### config.mk
export PLATFORM = ihp-sg13g2
export DESIGN_NAME = ssd1306_spi_receiver
export DESIGN_NICKNAME = d
export VERILOG_FILES = /design/src/rtl/ssd1306_pkg.sv /design/src/rtl/spi_slave_shifter.sv /design/src/rtl/ssd1306_spi_receiver.sv
export SDC_FILE = /design/constraint.sdc
export NUM_CORES = 1
export LEC_CHECK = 0
export ABC_AREA = 1
export BUFFER_PORTS_ARGS = -buffer_cell sg13g2_buf_2
export CAP_MARGIN = 15
export CORE_UTILIZATION = 55
export CTS_CLUSTER_DIAMETER = 150
export DETAILED_ROUTE_END_ITERATION = 10
export GPL_ROUTABILITY_DRIVEN = 0
export HOLD_SLACK_MARGIN = 0.05
export PLACE_DENSITY = 0.87
export SLEW_MARGIN = 20
export SYNTH_ARGS = -nofsm -noshare
export SYNTH_HDL_FRONTEND = slang
export SYNTH_SLANG_ARGS = --single-unit
export TNS_END_PERCENT = 5
### constraint.sdc
create_clock -name clk -period 1.4 [get_ports clk]
set_input_delay 0.07 -clock clk [delete_from_list [all_inputs] [get_ports clk]]
set_output_delay 0.07 -clock clk [all_outputs]
set_load 0.01 [all_outputs]
### src/rtl/ssd1306_pkg.sv
// Shared definitions for the SSD1306 4-wire SPI link (receiver and display transmitter).
package ssd1306_pkg;
  localparam int COLS_DEF  = 128;
  localparam int PAGES_DEF = 8;

  localparam logic [7:0] CMD_COL_ADDR  = 8'h21;
  localparam logic [7:0] CMD_PAGE_ADDR = 8'h22;

  typedef enum logic [2:0] {
    ST_IDLE,
    ST_COL_A,
    ST_COL_B,
    ST_PG_A,
    ST_PG_B
  } parse_st_t;
endpackage

### src/rtl/spi_slave_shifter.sv
// SPI slave front end: input synchronizers, sclk rise detect, MSB-first shift register.
// byte_valid is combinational, one cycle wide, on the synced rise that carries bit 0.
module spi_slave_shifter #(
  parameter int SYNC_STAGES = 2
) (
  input  logic       clk,
  input  logic       rst_n,
  input  logic       sclk,
  input  logic       sdin,
  input  logic       cs,
  input  logic       dc,
  input  logic       disp_rst,
  output logic       byte_valid,
  output logic [7:0] rx_byte,
  output logic       rx_dc,
  output logic       disp_rst_n
);
  // bit order: {disp_rst, dc, cs, sdin, sclk}; idle levels are the reset values
  localparam logic [4:0] SYNC_RST = 5'b10100;

  logic [4:0][SYNC_STAGES-1:0] sync_q;
  logic [4:0]                  raw;
  logic                        sclk_s, sdin_s, cs_s, dc_s, rst_s;
  logic                        sclk_prev, rise;
  logic [6:0]                  sr;
  logic [2:0]                  bit_cnt;

  assign raw = {disp_rst, dc, cs, sdin, sclk};

  always_ff @(posedge clk or negedge rst_n) begin
    if (!rst_n) begin
      for (int i = 0; i < 5; i++) sync_q[i] <= {SYNC_STAGES{SYNC_RST[i]}};
    end else begin
      for (int i = 0; i < 5; i++) sync_q[i] <= {sync_q[i][SYNC_STAGES-2:0], raw[i]};
    end
  end

  assign sclk_s = sync_q[0][SYNC_STAGES-1];
  assign sdin_s = sync_q[1][SYNC_STAGES-1];
  assign cs_s   = sync_q[2][SYNC_STAGES-1];
  assign dc_s   = sync_q[3][SYNC_STAGES-1];
  assign rst_s  = sync_q[4][SYNC_STAGES-1];

  assign rise = sclk_s & ~sclk_prev;

  always_ff @(posedge clk or negedge rst_n) begin
    if (!rst_n) begin
      sclk_prev <= 1'b0;
      sr        <= '0;
      bit_cnt   <= '0;
    end else begin
      sclk_prev <= sclk_s;
      if (!rst_s || cs_s) begin
        sr      <= '0;
        bit_cnt <= '0;
      end else if (rise) begin
        sr      <= {sr[5:0], sdin_s};
        bit_cnt <= bit_cnt + 3'd1;
      end
    end
  end

  assign byte_valid = rise & ~cs_s & rst_s & (bit_cnt == 3'd7);
  assign rx_byte    = {sr, sdin_s};
  assign rx_dc      = dc_s;
  assign disp_rst_n = rst_s;
endmodule

### src/rtl/ssd1306_spi_receiver.sv
// SSD1306 SPI receive model: command port plus horizontal-mode framebuffer writes.
// Define SSD_RX_ADDR_WINDOW_EN to decode 0x21/0x22 column/page windows; otherwise full-frame linear.
module ssd1306_spi_receiver
  import ssd1306_pkg::*;
#(
  parameter int SYNC_STAGES = 2,
  parameter int COLS        = COLS_DEF,
  parameter int PAGES       = PAGES_DEF,
  parameter int ADDR_W      = 10
) (
  input  logic              clk,
  input  logic              rst_n,
  input  logic              io_sclk,
  input  logic              io_sdin,
  input  logic              io_cs,
  input  logic              io_dc,
  input  logic              io_reset,
  output logic              fb_we,
  output logic [ADDR_W-1:0] fb_addr,
  output logic [7:0]        fb_wdata,
  output logic              cmd_valid,
  output logic [7:0]        cmd_byte,
  output logic              frame_done
);
  localparam int COL_W = $clog2(COLS);
  localparam int PG_W  = $clog2(PAGES);

  logic             bv, rx_dc, disp_rst_n;
  logic [7:0]       rx_byte;
  parse_st_t        state, state_nx;
  logic             do_data, do_cmd;
  logic [COL_W-1:0] col, col_inc, col_start, col_end;
  logic [PG_W-1:0]  page, page_inc, page_start, page_end;

  spi_slave_shifter #(.SYNC_STAGES(SYNC_STAGES)) u_shifter (
    .clk        (clk),
    .rst_n      (rst_n),
    .sclk       (io_sclk),
    .sdin       (io_sdin),
    .cs         (io_cs),
    .dc         (io_dc),
    .disp_rst   (io_reset),
    .byte_valid (bv),
    .rx_byte    (rx_byte),
    .rx_dc      (rx_dc),
    .disp_rst_n (disp_rst_n)
  );

  // pointers wrap at the array edge so start>end windows run through 0 to end
  assign col_inc  = (col  == COL_W'(COLS-1)) ? '0 : col  + COL_W'(1);
  assign page_inc = (page == PG_W'(PAGES-1)) ? '0 : page + PG_W'(1);

`ifdef SSD_RX_ADDR_WINDOW_EN
  logic ld_cs, ld_ce, ld_ps, ld_pe;

  always_ff @(posedge clk or negedge rst_n) begin
    if (!rst_n) begin
      col_start  <= '0;
      col_end    <= COL_W'(COLS-1);
      page_start <= '0;
      page_end   <= PG_W'(PAGES-1);
    end else if (!disp_rst_n) begin
      col_start  <= '0;
      col_end    <= COL_W'(COLS-1);
      page_start <= '0;
      page_end   <= PG_W'(PAGES-1);
    end else begin
      if (ld_cs) col_start  <= rx_byte[COL_W-1:0];
      if (ld_ce) col_end    <= rx_byte[COL_W-1:0];
      if (ld_ps) page_start <= rx_byte[PG_W-1:0];
      if (ld_pe) page_end   <= rx_byte[PG_W-1:0];
    end
  end
`else
  assign col_start  = '0;
  assign col_end    = COL_W'(COLS-1);
  assign page_start = '0;
  assign page_end   = PG_W'(PAGES-1);
`endif

  always_ff @(posedge clk or negedge rst_n) begin
    if (!rst_n)           state <= ST_IDLE;
    else if (!disp_rst_n) state <= ST_IDLE;
    else                  state <= state_nx;
  end

  always_comb begin
    state_nx = state;
    do_data  = 1'b0;
    do_cmd   = 1'b0;
`ifdef SSD_RX_ADDR_WINDOW_EN
    ld_cs = 1'b0;
    ld_ce = 1'b0;
    ld_ps = 1'b0;
    ld_pe = 1'b0;
`endif
    if (bv) begin
      if (rx_dc) begin
        // data aborts any half-received argument sequence
        do_data  = 1'b1;
        state_nx = ST_IDLE;
      end else begin
        do_cmd = 1'b1;
`ifdef SSD_RX_ADDR_WINDOW_EN
        case (state)
          ST_IDLE: begin
            if (rx_byte == CMD_COL_ADDR)       state_nx = ST_COL_A;
            else if (rx_byte == CMD_PAGE_ADDR) state_nx = ST_PG_A;
          end
          ST_COL_A: begin ld_cs = 1'b1; state_nx = ST_COL_B; end
          ST_COL_B: begin ld_ce = 1'b1; state_nx = ST_IDLE;  end
          ST_PG_A:  begin ld_ps = 1'b1; state_nx = ST_PG_B;  end
          ST_PG_B:  begin ld_pe = 1'b1; state_nx = ST_IDLE;  end
          default:  state_nx = ST_IDLE;
        endcase
`endif
      end
    end
  end

  always_ff @(posedge clk or negedge rst_n) begin
    if (!rst_n) begin
      col        <= '0;
      page       <= '0;
      fb_we      <= 1'b0;
      fb_addr    <= '0;
      fb_wdata   <= '0;
      cmd_valid  <= 1'b0;
      cmd_byte   <= '0;
      frame_done <= 1'b0;
    end else if (!disp_rst_n) begin
      // display reset keeps the last data/command bytes visible
      col        <= '0;
      page       <= '0;
      fb_we      <= 1'b0;
      fb_addr    <= '0;
      cmd_valid  <= 1'b0;
      frame_done <= 1'b0;
    end else begin
      fb_we      <= do_data;
      cmd_valid  <= do_cmd;
      frame_done <= 1'b0;
      if (do_cmd) cmd_byte <= rx_byte;
      if (do_data) begin
        fb_addr  <= ADDR_W'(page) * ADDR_W'(COLS) + ADDR_W'(col);
        fb_wdata <= rx_byte;
        if (col == col_end) begin
          col <= col_start;
          if (page == page_end) begin
            page       <= page_start;
            frame_done <= 1'b1;
          end else begin
            page <= page_inc;
          end
        end else begin
          col <= col_inc;
        end
      end
`ifdef SSD_RX_ADDR_WINDOW_EN
      if (ld_ce) col  <= col_start;
      if (ld_pe) page <= page_start;
`endif
    end
  end
endmodule

==> results of run 1 <==
==> flip-flops by register name (all words and copies together) (netlist names), 3 cells and up <==
signal             flops
cmd_byte               8
u_shifter.bit_cnt      3
page                   3
fb_addr               10
fb_wdata               8
u_shifter.sync_q       5
u_shifter.sr           7
col                    7
==> stage by stage <==
stage | hold slack, ns | area (um^2)
2_1_floorplan | 0.1022 | 4355
3_3_place_gp | 0.1610 | 4759
3_5_place_dp | 0.1610 | 4759
4_1_cts | 0.1907 | 5271
5_1_grt | 0.1606 | 5271
6_report | 0.1917 | 5271
==> routing by layer <==
layer	track usage	part of all wire	vias up
Metal3	0.09858	0.39	50
Metal4	0.002142	0.043	0
Metal2	0.1891	0.57	833
Metal5	0	0	-
Metal1	-	-	962
==> critical path, delay by kind of cell (launching register included) <==
kind | cells | cell delay [ns]
AND/OR/NAND/NOR | 6 | 0.49
buffers and inverters | 3 | 0.36
flip-flops | 1 | 0.28
==> synth_stat cells, drive strengths merged <==
cell type   n
dfrbpq     60
nand3b      1
nand3      11
nand2b      1
nand2      65
a22oi       1
and3        1
buf         8
o21ai      38
nor3        2
nor2       14
a21oi       7
inv        28
==> placed cells by master (no fill, tap or decap), drive strengths merged <==
cell         synthesis  routed
a21oi                7       7
a22oi                1       1
and3                 1       1
buf                  8      75
dfrbpq              60      60
dlygate4sd3          0       6
inv                 28      32
nand2               65      65
nand2b               1       1
nand3               11      11
nand3b               1       1
nor2                14      14
nor3                 2       2
o21ai               38      38
==> path summary, 6_finish.rpt <==
| check | end | slack, ns |
|---|---|---|
| setup / recovery | col[5]$_DFFE_PN0P_ | 0.14 |
| hold / removal | u_shifter.cs_s$_DFF_PN1_ | 0.19 |
| setup reg to reg | col[5]$_DFFE_PN0P_ | 0.14 |
| hold reg to reg | u_shifter.cs_s$_DFF_PN1_ | 0.19 |
| max in group asynchronous | fb_addr[6]$_DFFE_PN0P_ | 0.61 |
| min in group asynchronous | u_shifter.sr[4]$_DFFE_PN0P_ | 0.35 |
==> power by group through the flow <==
stage	combinational (mW)	sequential [mW]	clock (mW)
floorplan	0.0438	2.40	0
global placement	0.0838	2.40	0
detailed placement	0.0868	2.40	0
CTS	0.0984	2.38	1.36
global route	0.112	2.38	1.44
finish	0.0977	2.38	1.34
==> what timing repair did <==
item,CTS,global route
hold buffers,6,0
resized for setup,0,0
hold endpoints to repair,10,0
==> logic make-up (layout without fill, tap and decap cells) <==
logic type | Yosys count | count (layout) | synth area share
and+or+nand+nor | 95 | 95 | 0.1717
buffers and inverters | 36 | 113 | 0.05708
DFF | 60 | 60 | 0.6750
AOI/OAI and AO/OA | 46 | 46 | 0.09624
==> final cells by class <==
| class | count | area, um^2 | area share |
|---|---|---|---|
| Timing Repair Buffer | 64 | 586.1 | 0.1112 |
| Clock inverter | 4 | 21.77 | 0.004131 |
| Sequential cell | 60 | 2939 | 0.5577 |
| Inverter | 28 | 165.1 | 0.03133 |
| Clock buffer | 17 | 391.9 | 0.07435 |
| Multi-Input combinational cell | 141 | 1167 | 0.2213 |
==> results.cfg, run 1 <==
[outcome]
outcome = finished with violations
violations = fanout limit

[route]
ant_nets = 0
wl_per_cell_um = 22.51
metal2_length_mm = 3.997
firstDrtPassIters = 4
drc = 0
wl_mm = 7.069
wl_metal4_um = 305
wl_metal3_mm = 2.765
viasPerCell = 5.876
dr.first_iter.drc_count = 123
vias = 1845

[synth]
synthCells = 237
syn_nets = 244
synth_area_leaders = dfrbpq_1 68%, nand2_1 11%, o21ai_1 7.9%
synth_area_um2 = 4355
synth_top_area_frac = 0.6750
synth.avg_cell_area_um2 = 18.37
yosys_register_bits = 60
seq_area_frac_synth = 0.6750
ys_warn_count = 1
yosysTopAreaCell = dfrbpq_1
yosysUniqueCellTypes = 18

[place]
hpwlAfterDp_mm = 4.869
place_ws_ns = 0.1601
io_buffers = 35
dp_cells = 287

[die]
fp.dieH_um = 124.0
io_pins = 36
taps = 0
dieWidth_um = 124.0
core_um2 = 7679
std_cell_rows = 23
start_util = 0.5671
dieArea_um2 = 15370

[setup_path]
crit_start = u_shifter.disp_rst_n$_DFF_PN1_
rr_worst_depth = 9
worstPathCellList = inv_8 > nand2_2 > nor2_2 > nand3_1 > buf_1 > buf_1 > nor2_1 > nor2_1 > nor2_1
crit_path_max_fanout = 8
slowest_stage = dfrbpq_1
start_kind = register
critical_path_required_ns = 1.60
slowest_delay_ns = 0.28
cp.arrival_ns = 1.46
timing.rr.start = u_shifter.disp_rst_n$_DFF_PN1_
end_kind = register
crit_type = reg -> reg
cp_common_cell = nor2_1

[timing]
fin_setup_tns_ns = 0
fin_crit_ns = 1.260
clock_skew_ns = 0.004931
finalWorstSetupSlack_ns = 0.1404
drv_fanout = 1
worstMarginPinSlew_ns = 0.2754
maxSlewViolCount = 0
min_period_over_period = 0.8997
rsz0062_at_grt = false
setup_violations = 0
fmax_ghz = 0.7939
hold_viol_final = 0
slew_headroom = 0.8902

[cells_and_area]
area_growth_pct = 21.04
finalCoreUtilization = 0.6864
stdcell_count = 314
diodes = 0
drive_above_1_share = 0.1943
nFillCells = 336
fin_nets = 319

[clock_tree]
path_clk_slew_ns = 0.03
postCtsSetupRepairBufs = 0
ctsRootBufferMaster = buf_4
clockBufferDepth = 2
clock_sinks = 60
cts_tree = built
clkLatencyLatePin_ns = 0.33
cts_max_level = 4
numCtsBuffers = 17

[hold_path]
hold_path.class = reg -> reg
holdPathStages = 0
hp-start = u_shifter.sync_q[4]$_DFF_PN1_

[power]
peakVddDrop_uv = 4138
power_density_nw_per_um2 = 723.6
netSwitchingFraction = 0.1446
p_int_mw = 3.263
seqPwrFrac = 0.624
power.switching_uw = 551.5
finalPower_mw = 3.814
pwr-share-clk = 0.351
cellLeakagePower_nw = 189.0
power_frac_comb = 0.026

[global_route]
grt_pass1_vias = 1896
antenna_found_initial = 0
grt_overflow = 0
grt_usage = 0.06940
grt_max_degree = 17
grt_pass1_wl_mm = 11.72

[job]
cap_violations = 0
Note: power is estimated with default switching activity, not from simulation.
==> run 2: changes to the inputs <==
--- a/config.mk
+++ b/config.mk
@@ -5,7 +5,7 @@
 export SDC_FILE = /design/constraint.sdc
 export NUM_CORES = 1
 export LEC_CHECK = 0
-export ABC_AREA = 1
+export ABC_AREA = 0
 export BUFFER_PORTS_ARGS = -buffer_cell sg13g2_buf_2
 export CAP_MARGIN = 15
 export CORE_UTILIZATION = 55
==> run 2 against run 1 <==
  * Sequential share of layout area down 0.36 points
  * Clock power about the same
  * Routed wire length down 6.7%
  * Combinational power down 32%
  * The run still ends with fanout limit unresolved
  * Highest routed layer unchanged
  * Flip-flop and latch count unchanged
  * Worst hold slack better by 0.00092 ns
  * Synthesized area up 0.21%
  * Register-to-register slack better by 0.02 ns
  * Maximum frequency up 1.5%
  * Via count down 11%
  * Total power down 2.5%
==> results.cfg, run 2 <==
[cells_and_area]
nFillCells = 343
final_common_cell = dfrbpq_1
area_growth_pct = 21.58
fin_nets = 282
drive_above_1_share = 0.2022
largest_reg_flops = 10
multi_input_comb_area_um2 = 1303
regMostFlops = fb_addr
register_area_um2 = 2939
final_cell_mix = 60 x dfrbpq_1, 36 x buf_2, 32 x nand2_1, 25 x buf_1, 20 x mux2_1
diodes = 0
top_regs = fb_addr (10), cmd_byte (8), fb_wdata (8)

[timing]
slew_headroom = 0.9049
fin_crit_ns = 1.241
holdWs_ns = 0.1927
setup_violations = 0
maxSlewViolCount = 0
min_period_over_period = 0.8864
drv_fanout = 1
clock_skew_ns = 0.003072
worstMarginPinSlew_ns = 0.2385
hold_viol_final = 0
rsz0062_at_grt = false
fin_setup_tns_ns = 0
fmax_ghz = 0.8058

[power]
cellLeakagePower_nw = 188.2
power.switching_uw = 500.8
p_int_mw = 3.218
pwr-share-clk = 0.355
seqPwrFrac = 0.627
netSwitchingFraction = 0.1347
peakVddDrop_uv = 5050
power_frac_comb = 0.018
power_density_nw_per_um2 = 701.0

[setup_path]
worstPathCellList = nand2_1 > or4_1 > buf_1 > buf_1 > nand2_1 > a21oi_1
crit_start = u_shifter.bit_cnt[0]$_DFFE_PN0P_
end_kind = register
ff2ff_setup_slack_ns = 0.16
crit_family = simple AND/OR/NAND/NOR gates
crit_type = reg -> reg
r2r_end = fb_addr[0]$_DFFE_PN0P_
start_kind = register
cp.depth = 6
slowest_delay_ns = 0.35
cp.arrival_ns = 1.44
crit_end = fb_addr[0]$_DFFE_PN0P_
critical_path_required_ns = 1.60
rr_worst_depth = 6
crit_buf_inv = 2
slowest_stage = or4_1
timing.rr.start = u_shifter.bit_cnt[0]$_DFFE_PN0P_
crit_path_max_fanout = 8

[route]
viasPerCell = 5.931
wl_metal4_um = 58
wl_mm = 6.592
dr.first_iter.drc_count = 42
wl_per_cell_um = 23.80
drc = 0
metal2_length_mm = 3.670
ant_nets = 0
wl_metal3_mm = 2.863
firstDrtPassIters = 4
vias = 1643

[global_route]
grt_pass1_wl_mm = 10.79
grt_usage = 0.06345
grt_max_degree = 17
antenna_found_initial = 0
grt_overflow = 0
grt_pass1_vias = 1734

[clock_tree]
clock_sinks = 60
cts_tree = built
clockBufferDepth = 2
ctsRootBufferMaster = buf_4
numCtsBuffers = 17
cts_resized = 0
cts_max_level = 4
clkLatencyLatePin_ns = 0.32
path_clk_slew_ns = 0.03

[place]
io_buffers = 35
hpwlAfterDp_mm = 4.813

[synth]
synth_area_um2 = 4364
synth.most_common_cell = dfrbpq_1
ys_warn_count = 1
seq_area_frac_synth = 0.6736
synth_common_cells = 60 x dfrbpq_1, 32 x nand2_1, 20 x mux2_1
synth_area_leaders = dfrbpq_1 67%, mux2_1 8.3%, nand2_1 5.3%
yosys_register_bits = 60
syn_nets = 205
synth.avg_cell_area_um2 = 22.04
synthCells = 198
synth-main-ff-cell = dfrbpq_1
yosysUniqueCellTypes = 27
yosysTopAreaCell = dfrbpq_1
synth_top_area_frac = 0.6736

[job]
cap_violations = 0

[die]
dieArea_um2 = 15390
taps = 0
start_util = 0.5652
std_cell_rows = 23
core_um2 = 7720
dieWidth_um = 124.1
fp.dieH_um = 124.1
io_pins = 36

[outcome]
outcome = finished with violations
violations = fanout limit

[hold_path]
hold_path.class = reg -> reg
## run 2: changes by cell type in the layout (fill, tap and decap cells not counted), sizes merged, moves of 4 or more
cell    previous run  this run
a21oi              7        17
inv               32        11
mux2               0        20
nand2             65        32
nand2b             1         6
nand3             11         4
nand4              0         4
nor2              14         7
nor2b              0         4
o21ai             38        10
## run 2: cells by family after synthesis
kind of cell / Yosys count / share of synthesized area
simple gates: 71 / 0.1464
flops: 60 / 0.6736
compound gates: 28 / 0.05904
mux: 20 / 0.08316
buf+inv: 16 / 0.02786
xor+xnor: 3 / 0.009979
## run 2: how the worst min path moves through the flow
stage                                             start                       endpoint  slack (ns)  depth (start not counted)
after floorplan                                 io_sclk  u_shifter.sync_q[0]$_DFF_PN0_        0.10                          0
after global placement                          io_sdin  u_shifter.sync_q[2]$_DFF_PN0_        0.16                          1
after detailed placement                        io_sdin  u_shifter.sync_q[2]$_DFF_PN0_        0.16                          1
after CTS                 u_shifter.sync_q[4]$_DFF_PN1_       u_shifter.cs_s$_DFF_PN1_        0.19                          0
after global routing                            io_sclk  u_shifter.sync_q[0]$_DFF_PN0_        0.18                          2
final                     u_shifter.sync_q[4]$_DFF_PN1_       u_shifter.cs_s$_DFF_PN1_        0.19                          0
## run 2: area by class of cell
class                      instances  share of cell area
sequential                        60              0.5540
multi-input combinational        122              0.2456
timing repair buffer              67              0.1142
clock buffer                      17             0.07387
inverter                           7            0.008208
clock inverter                     4            0.004104
## run 2: layer usage
layer,track usage,share of wire,vias up
Metal2,0.1625,0.56,747
Metal5,0,0,-
Metal4,0,0.0088,0
Metal3,0.09927,0.43,17
Metal1,-,-,879
## run 2: per-stage QoR
stage          std cells  setup WS (ns)  instance area, um^2  total power, mW  utilization
3_5_place_dp         250         0.1849                 4794            2.408       0.6209
6_report             277         0.1590                 5305            3.719       0.6872
2_1_floorplan        198         0.2457                 4364            2.369            -
3_3_place_gp         250         0.2554                 4794            2.406       0.6209
5_1_grt              277        0.07001                 5305            3.813       0.6872
4_1_cts              277         0.1599                 5305            3.743       0.6872
## run 2: power by group through the flow
stage	sequential [mW]	clock, mW	combinational, mW
after global routing	2.33	1.41	0.0739
after detailed placement	2.35	0	0.0564
final	2.33	1.32	0.0666
after global placement	2.35	0	0.0546
after CTS	2.33	1.35	0.0670
after floorplan	2.35	0	0.0175
## run 2: timing repair
action / 4_1_cts / 5_1_grt
hold buffers: 6 / 0
setup buffers: 0 / 0
endpoints found under the hold margin: 8 / 0
==> run 3: changes to the inputs <==
--- a/config.mk
+++ b/config.mk
@@ -6,14 +6,14 @@
 export NUM_CORES = 1
 export LEC_CHECK = 0
 export ABC_AREA = 0
-export BUFFER_PORTS_ARGS = -buffer_cell sg13g2_buf_2
+export BUFFER_PORTS_ARGS = -buffer_cell sg13g2_buf_4
 export CAP_MARGIN = 15
 export CORE_UTILIZATION = 55
 export CTS_CLUSTER_DIAMETER = 150
 export DETAILED_ROUTE_END_ITERATION = 10
 export GPL_ROUTABILITY_DRIVEN = 0
 export HOLD_SLACK_MARGIN = 0.05
-export PLACE_DENSITY = 0.87
+export PLACE_DENSITY_LB_ADDON = 0.15
 export SLEW_MARGIN = 20
 export SYNTH_ARGS = -nofsm -noshare
 export SYNTH_HDL_FRONTEND = slang
==> run 3 against run 2 <==
  * The flow still finishes with violations (fanout limit)
  * Worst setup slack got worse by 0.013 ns
  * Cell area rose by 3.8%
  * Critical path depth did not move
  * Sequential power barely moved
  * Worst hold slack improved by 0.0016 ns
  * Flip-flop and latch count did not move
  * Largest cell class unchanged
==> results.cfg, run 3 (same netlist as run 2, synthesis figures left out) <==
[outcome]
outcome = finished with violations
violations = fanout limit

[place]
place_ws_ns = 0.1525
hpwlAfterDp_mm = 5.216
io_buffers = 35

[timing]
hold_viol_final = 0
slew_headroom = 0.9070
fin_crit_ns = 1.254
fin_setup_tns_ns = 0
min_period_over_period = 0.8954
drv_fanout = 1
rsz0062_at_grt = false
setup_violations = 0
finalWorstSetupSlack_ns = 0.1464
fmax_ghz = 0.7977
maxSlewViolCount = 0
worstMarginPinSlew_ns = 0.2333
clock_skew_ns = 0.001529

[setup_path]
crit_buf_inv = 2
crit_path_max_fanout = 8
slowest_stage = or4_1
worstPathCellList = nand2b_1 > or4_1 > buf_1 > buf_1 > o21ai_1 > a21oi_1
start_kind = register
crit_family = simple AND/OR/NAND/NOR gates
critical_path_required_ns = 1.60
crit_start = u_shifter.disp_rst_n$_DFF_PN1_
rr_worst_depth = 6
timing.rr.start = u_shifter.disp_rst_n$_DFF_PN1_
ff2ff_setup_slack_ns = 0.15
r2r_end = page[1]$_DFFE_PN0P_
cp_common_cell = buf_1
cp.arrival_ns = 1.46
slowest_delay_ns = 0.29
end_kind = register
crit_type = reg -> reg

[cells_and_area]
area_growth_pct = 26.24
fin_nets = 284
nFillCells = 329
largest_reg_flops = 10
final_common_cell = dfrbpq_1
top_regs = fb_addr (10), cmd_byte (8), fb_wdata (8)
final_cell_mix = 60 x dfrbpq_1, 36 x buf_4, 32 x nand2_1, 28 x buf_1, 20 x mux2_1
drive_above_1_share = 0.1971
regMostFlops = fb_addr
diodes = 0

[route]
dr.first_iter.drc_count = 68
vias = 1656
viasPerCell = 5.935
wl_mm = 6.782
wl_metal4_um = 154
wl_metal3_mm = 2.947
metal2_length_mm = 3.680
wl_per_cell_um = 24.31
ant_nets = 0
firstDrtPassIters = 4
drc = 0

[die]
std_cell_rows = 23
start_util = 0.5652
core_um2 = 7720
io_pins = 36
dieArea_um2 = 15390
fp.dieH_um = 124.1
taps = 0
dieWidth_um = 124.1

[job]
cap_violations = 0

[hold_path]
holdPathStages = 0
hp-start = u_shifter.sync_q[8]$_DFF_PN1_
hold_path.class = reg -> reg
whs_endpoint = u_shifter.disp_rst_n$_DFF_PN1_

[clock_tree]
clock_sinks = 60
numCtsBuffers = 17
cts_max_level = 4
clockBufferDepth = 2
cts_tree = built
ctsRootBufferMaster = buf_4
cts_resized = 0
clkLatencyLatePin_ns = 0.33
path_clk_slew_ns = 0.03

[global_route]
grt_usage = 0.06784
antenna_found_initial = 0
grt_overflow = 0
grt_pass1_vias = 1796
grt_pass1_wl_mm = 11.48
grt_max_degree = 17

[power]
power_density_nw_per_um2 = 678.0
peakVddDrop_uv = 5295
cellLeakagePower_nw = 180.7
-- run 3: cell count changes in the layout (fill, tap and decap cells not counted), sizes merged --
| cell | delta |
|---|---|
| buf | +2 |
-- run 3: cell type report --
class	count	area (um^2)	area share
Clock inverter	4	21.77	0.003953
Multi-Input combinational cell	122	1303	0.2365
Sequential cell	60	2939	0.5336
Clock buffer	17	391.9	0.07115
Timing Repair Buffer	69	809.2	0.1469
Inverter	7	43.55	0.007905
-- run 3: routing by layer --
layer	GRT usage	share of wire	up-vias
Metal1	-	-	879
Metal2	0.1787	0.54	746
Metal3	0.1025	0.43	31
Metal4	0	0.023	0
Metal5	0	0	-
-- run 3: worst max-delay path by stage --
stage / end / slack (ns) / depth (start not counted)
floorplan: cmd_byte[0]$_DFFE_PN0P_ / 0.25 / 4
global placement: page[1]$_DFFE_PN0P_ / 0.24 / 6
detailed placement: fb_addr[6]$_DFFE_PN0P_ / 0.15 / 7
CTS: page[1]$_DFFE_PN0P_ / 0.15 / 6
global route: page[1]$_DFFE_PN0P_ / 0.07 / 6
finish: page[1]$_DFFE_PN0P_ / 0.15 / 6
-- run 3: per-stage QoR --
step	instances	hold WS, ns	power [mW]	utilization	instance area [um^2]
2_1_floorplan	198	0.1022	2.369	-	4364
3_3_place_gp	252	0.1629	2.411	0.6472	4997
3_5_place_dp	252	0.1625	2.414	0.6472	4997
4_1_cts	279	0.1959	3.757	0.7135	5509
5_1_grt	279	0.1946	3.841	0.7135	5509
6_report	279	0.1943	3.735	0.7135	5509
-- run 3: what timing repair did --
item	in CTS	in global routing
endpoints found under the hold margin	7	0
hold buffers	6	0
setup buffers	0	0
-- run 3: where the power goes --
part           total, mW  switching, mW  internal (mW)
clock network       1.33          0.465          0.867
logic             0.0715         0.0399         0.0315
registers           2.33        0.00642           2.32
total               3.73          0.512           3.22
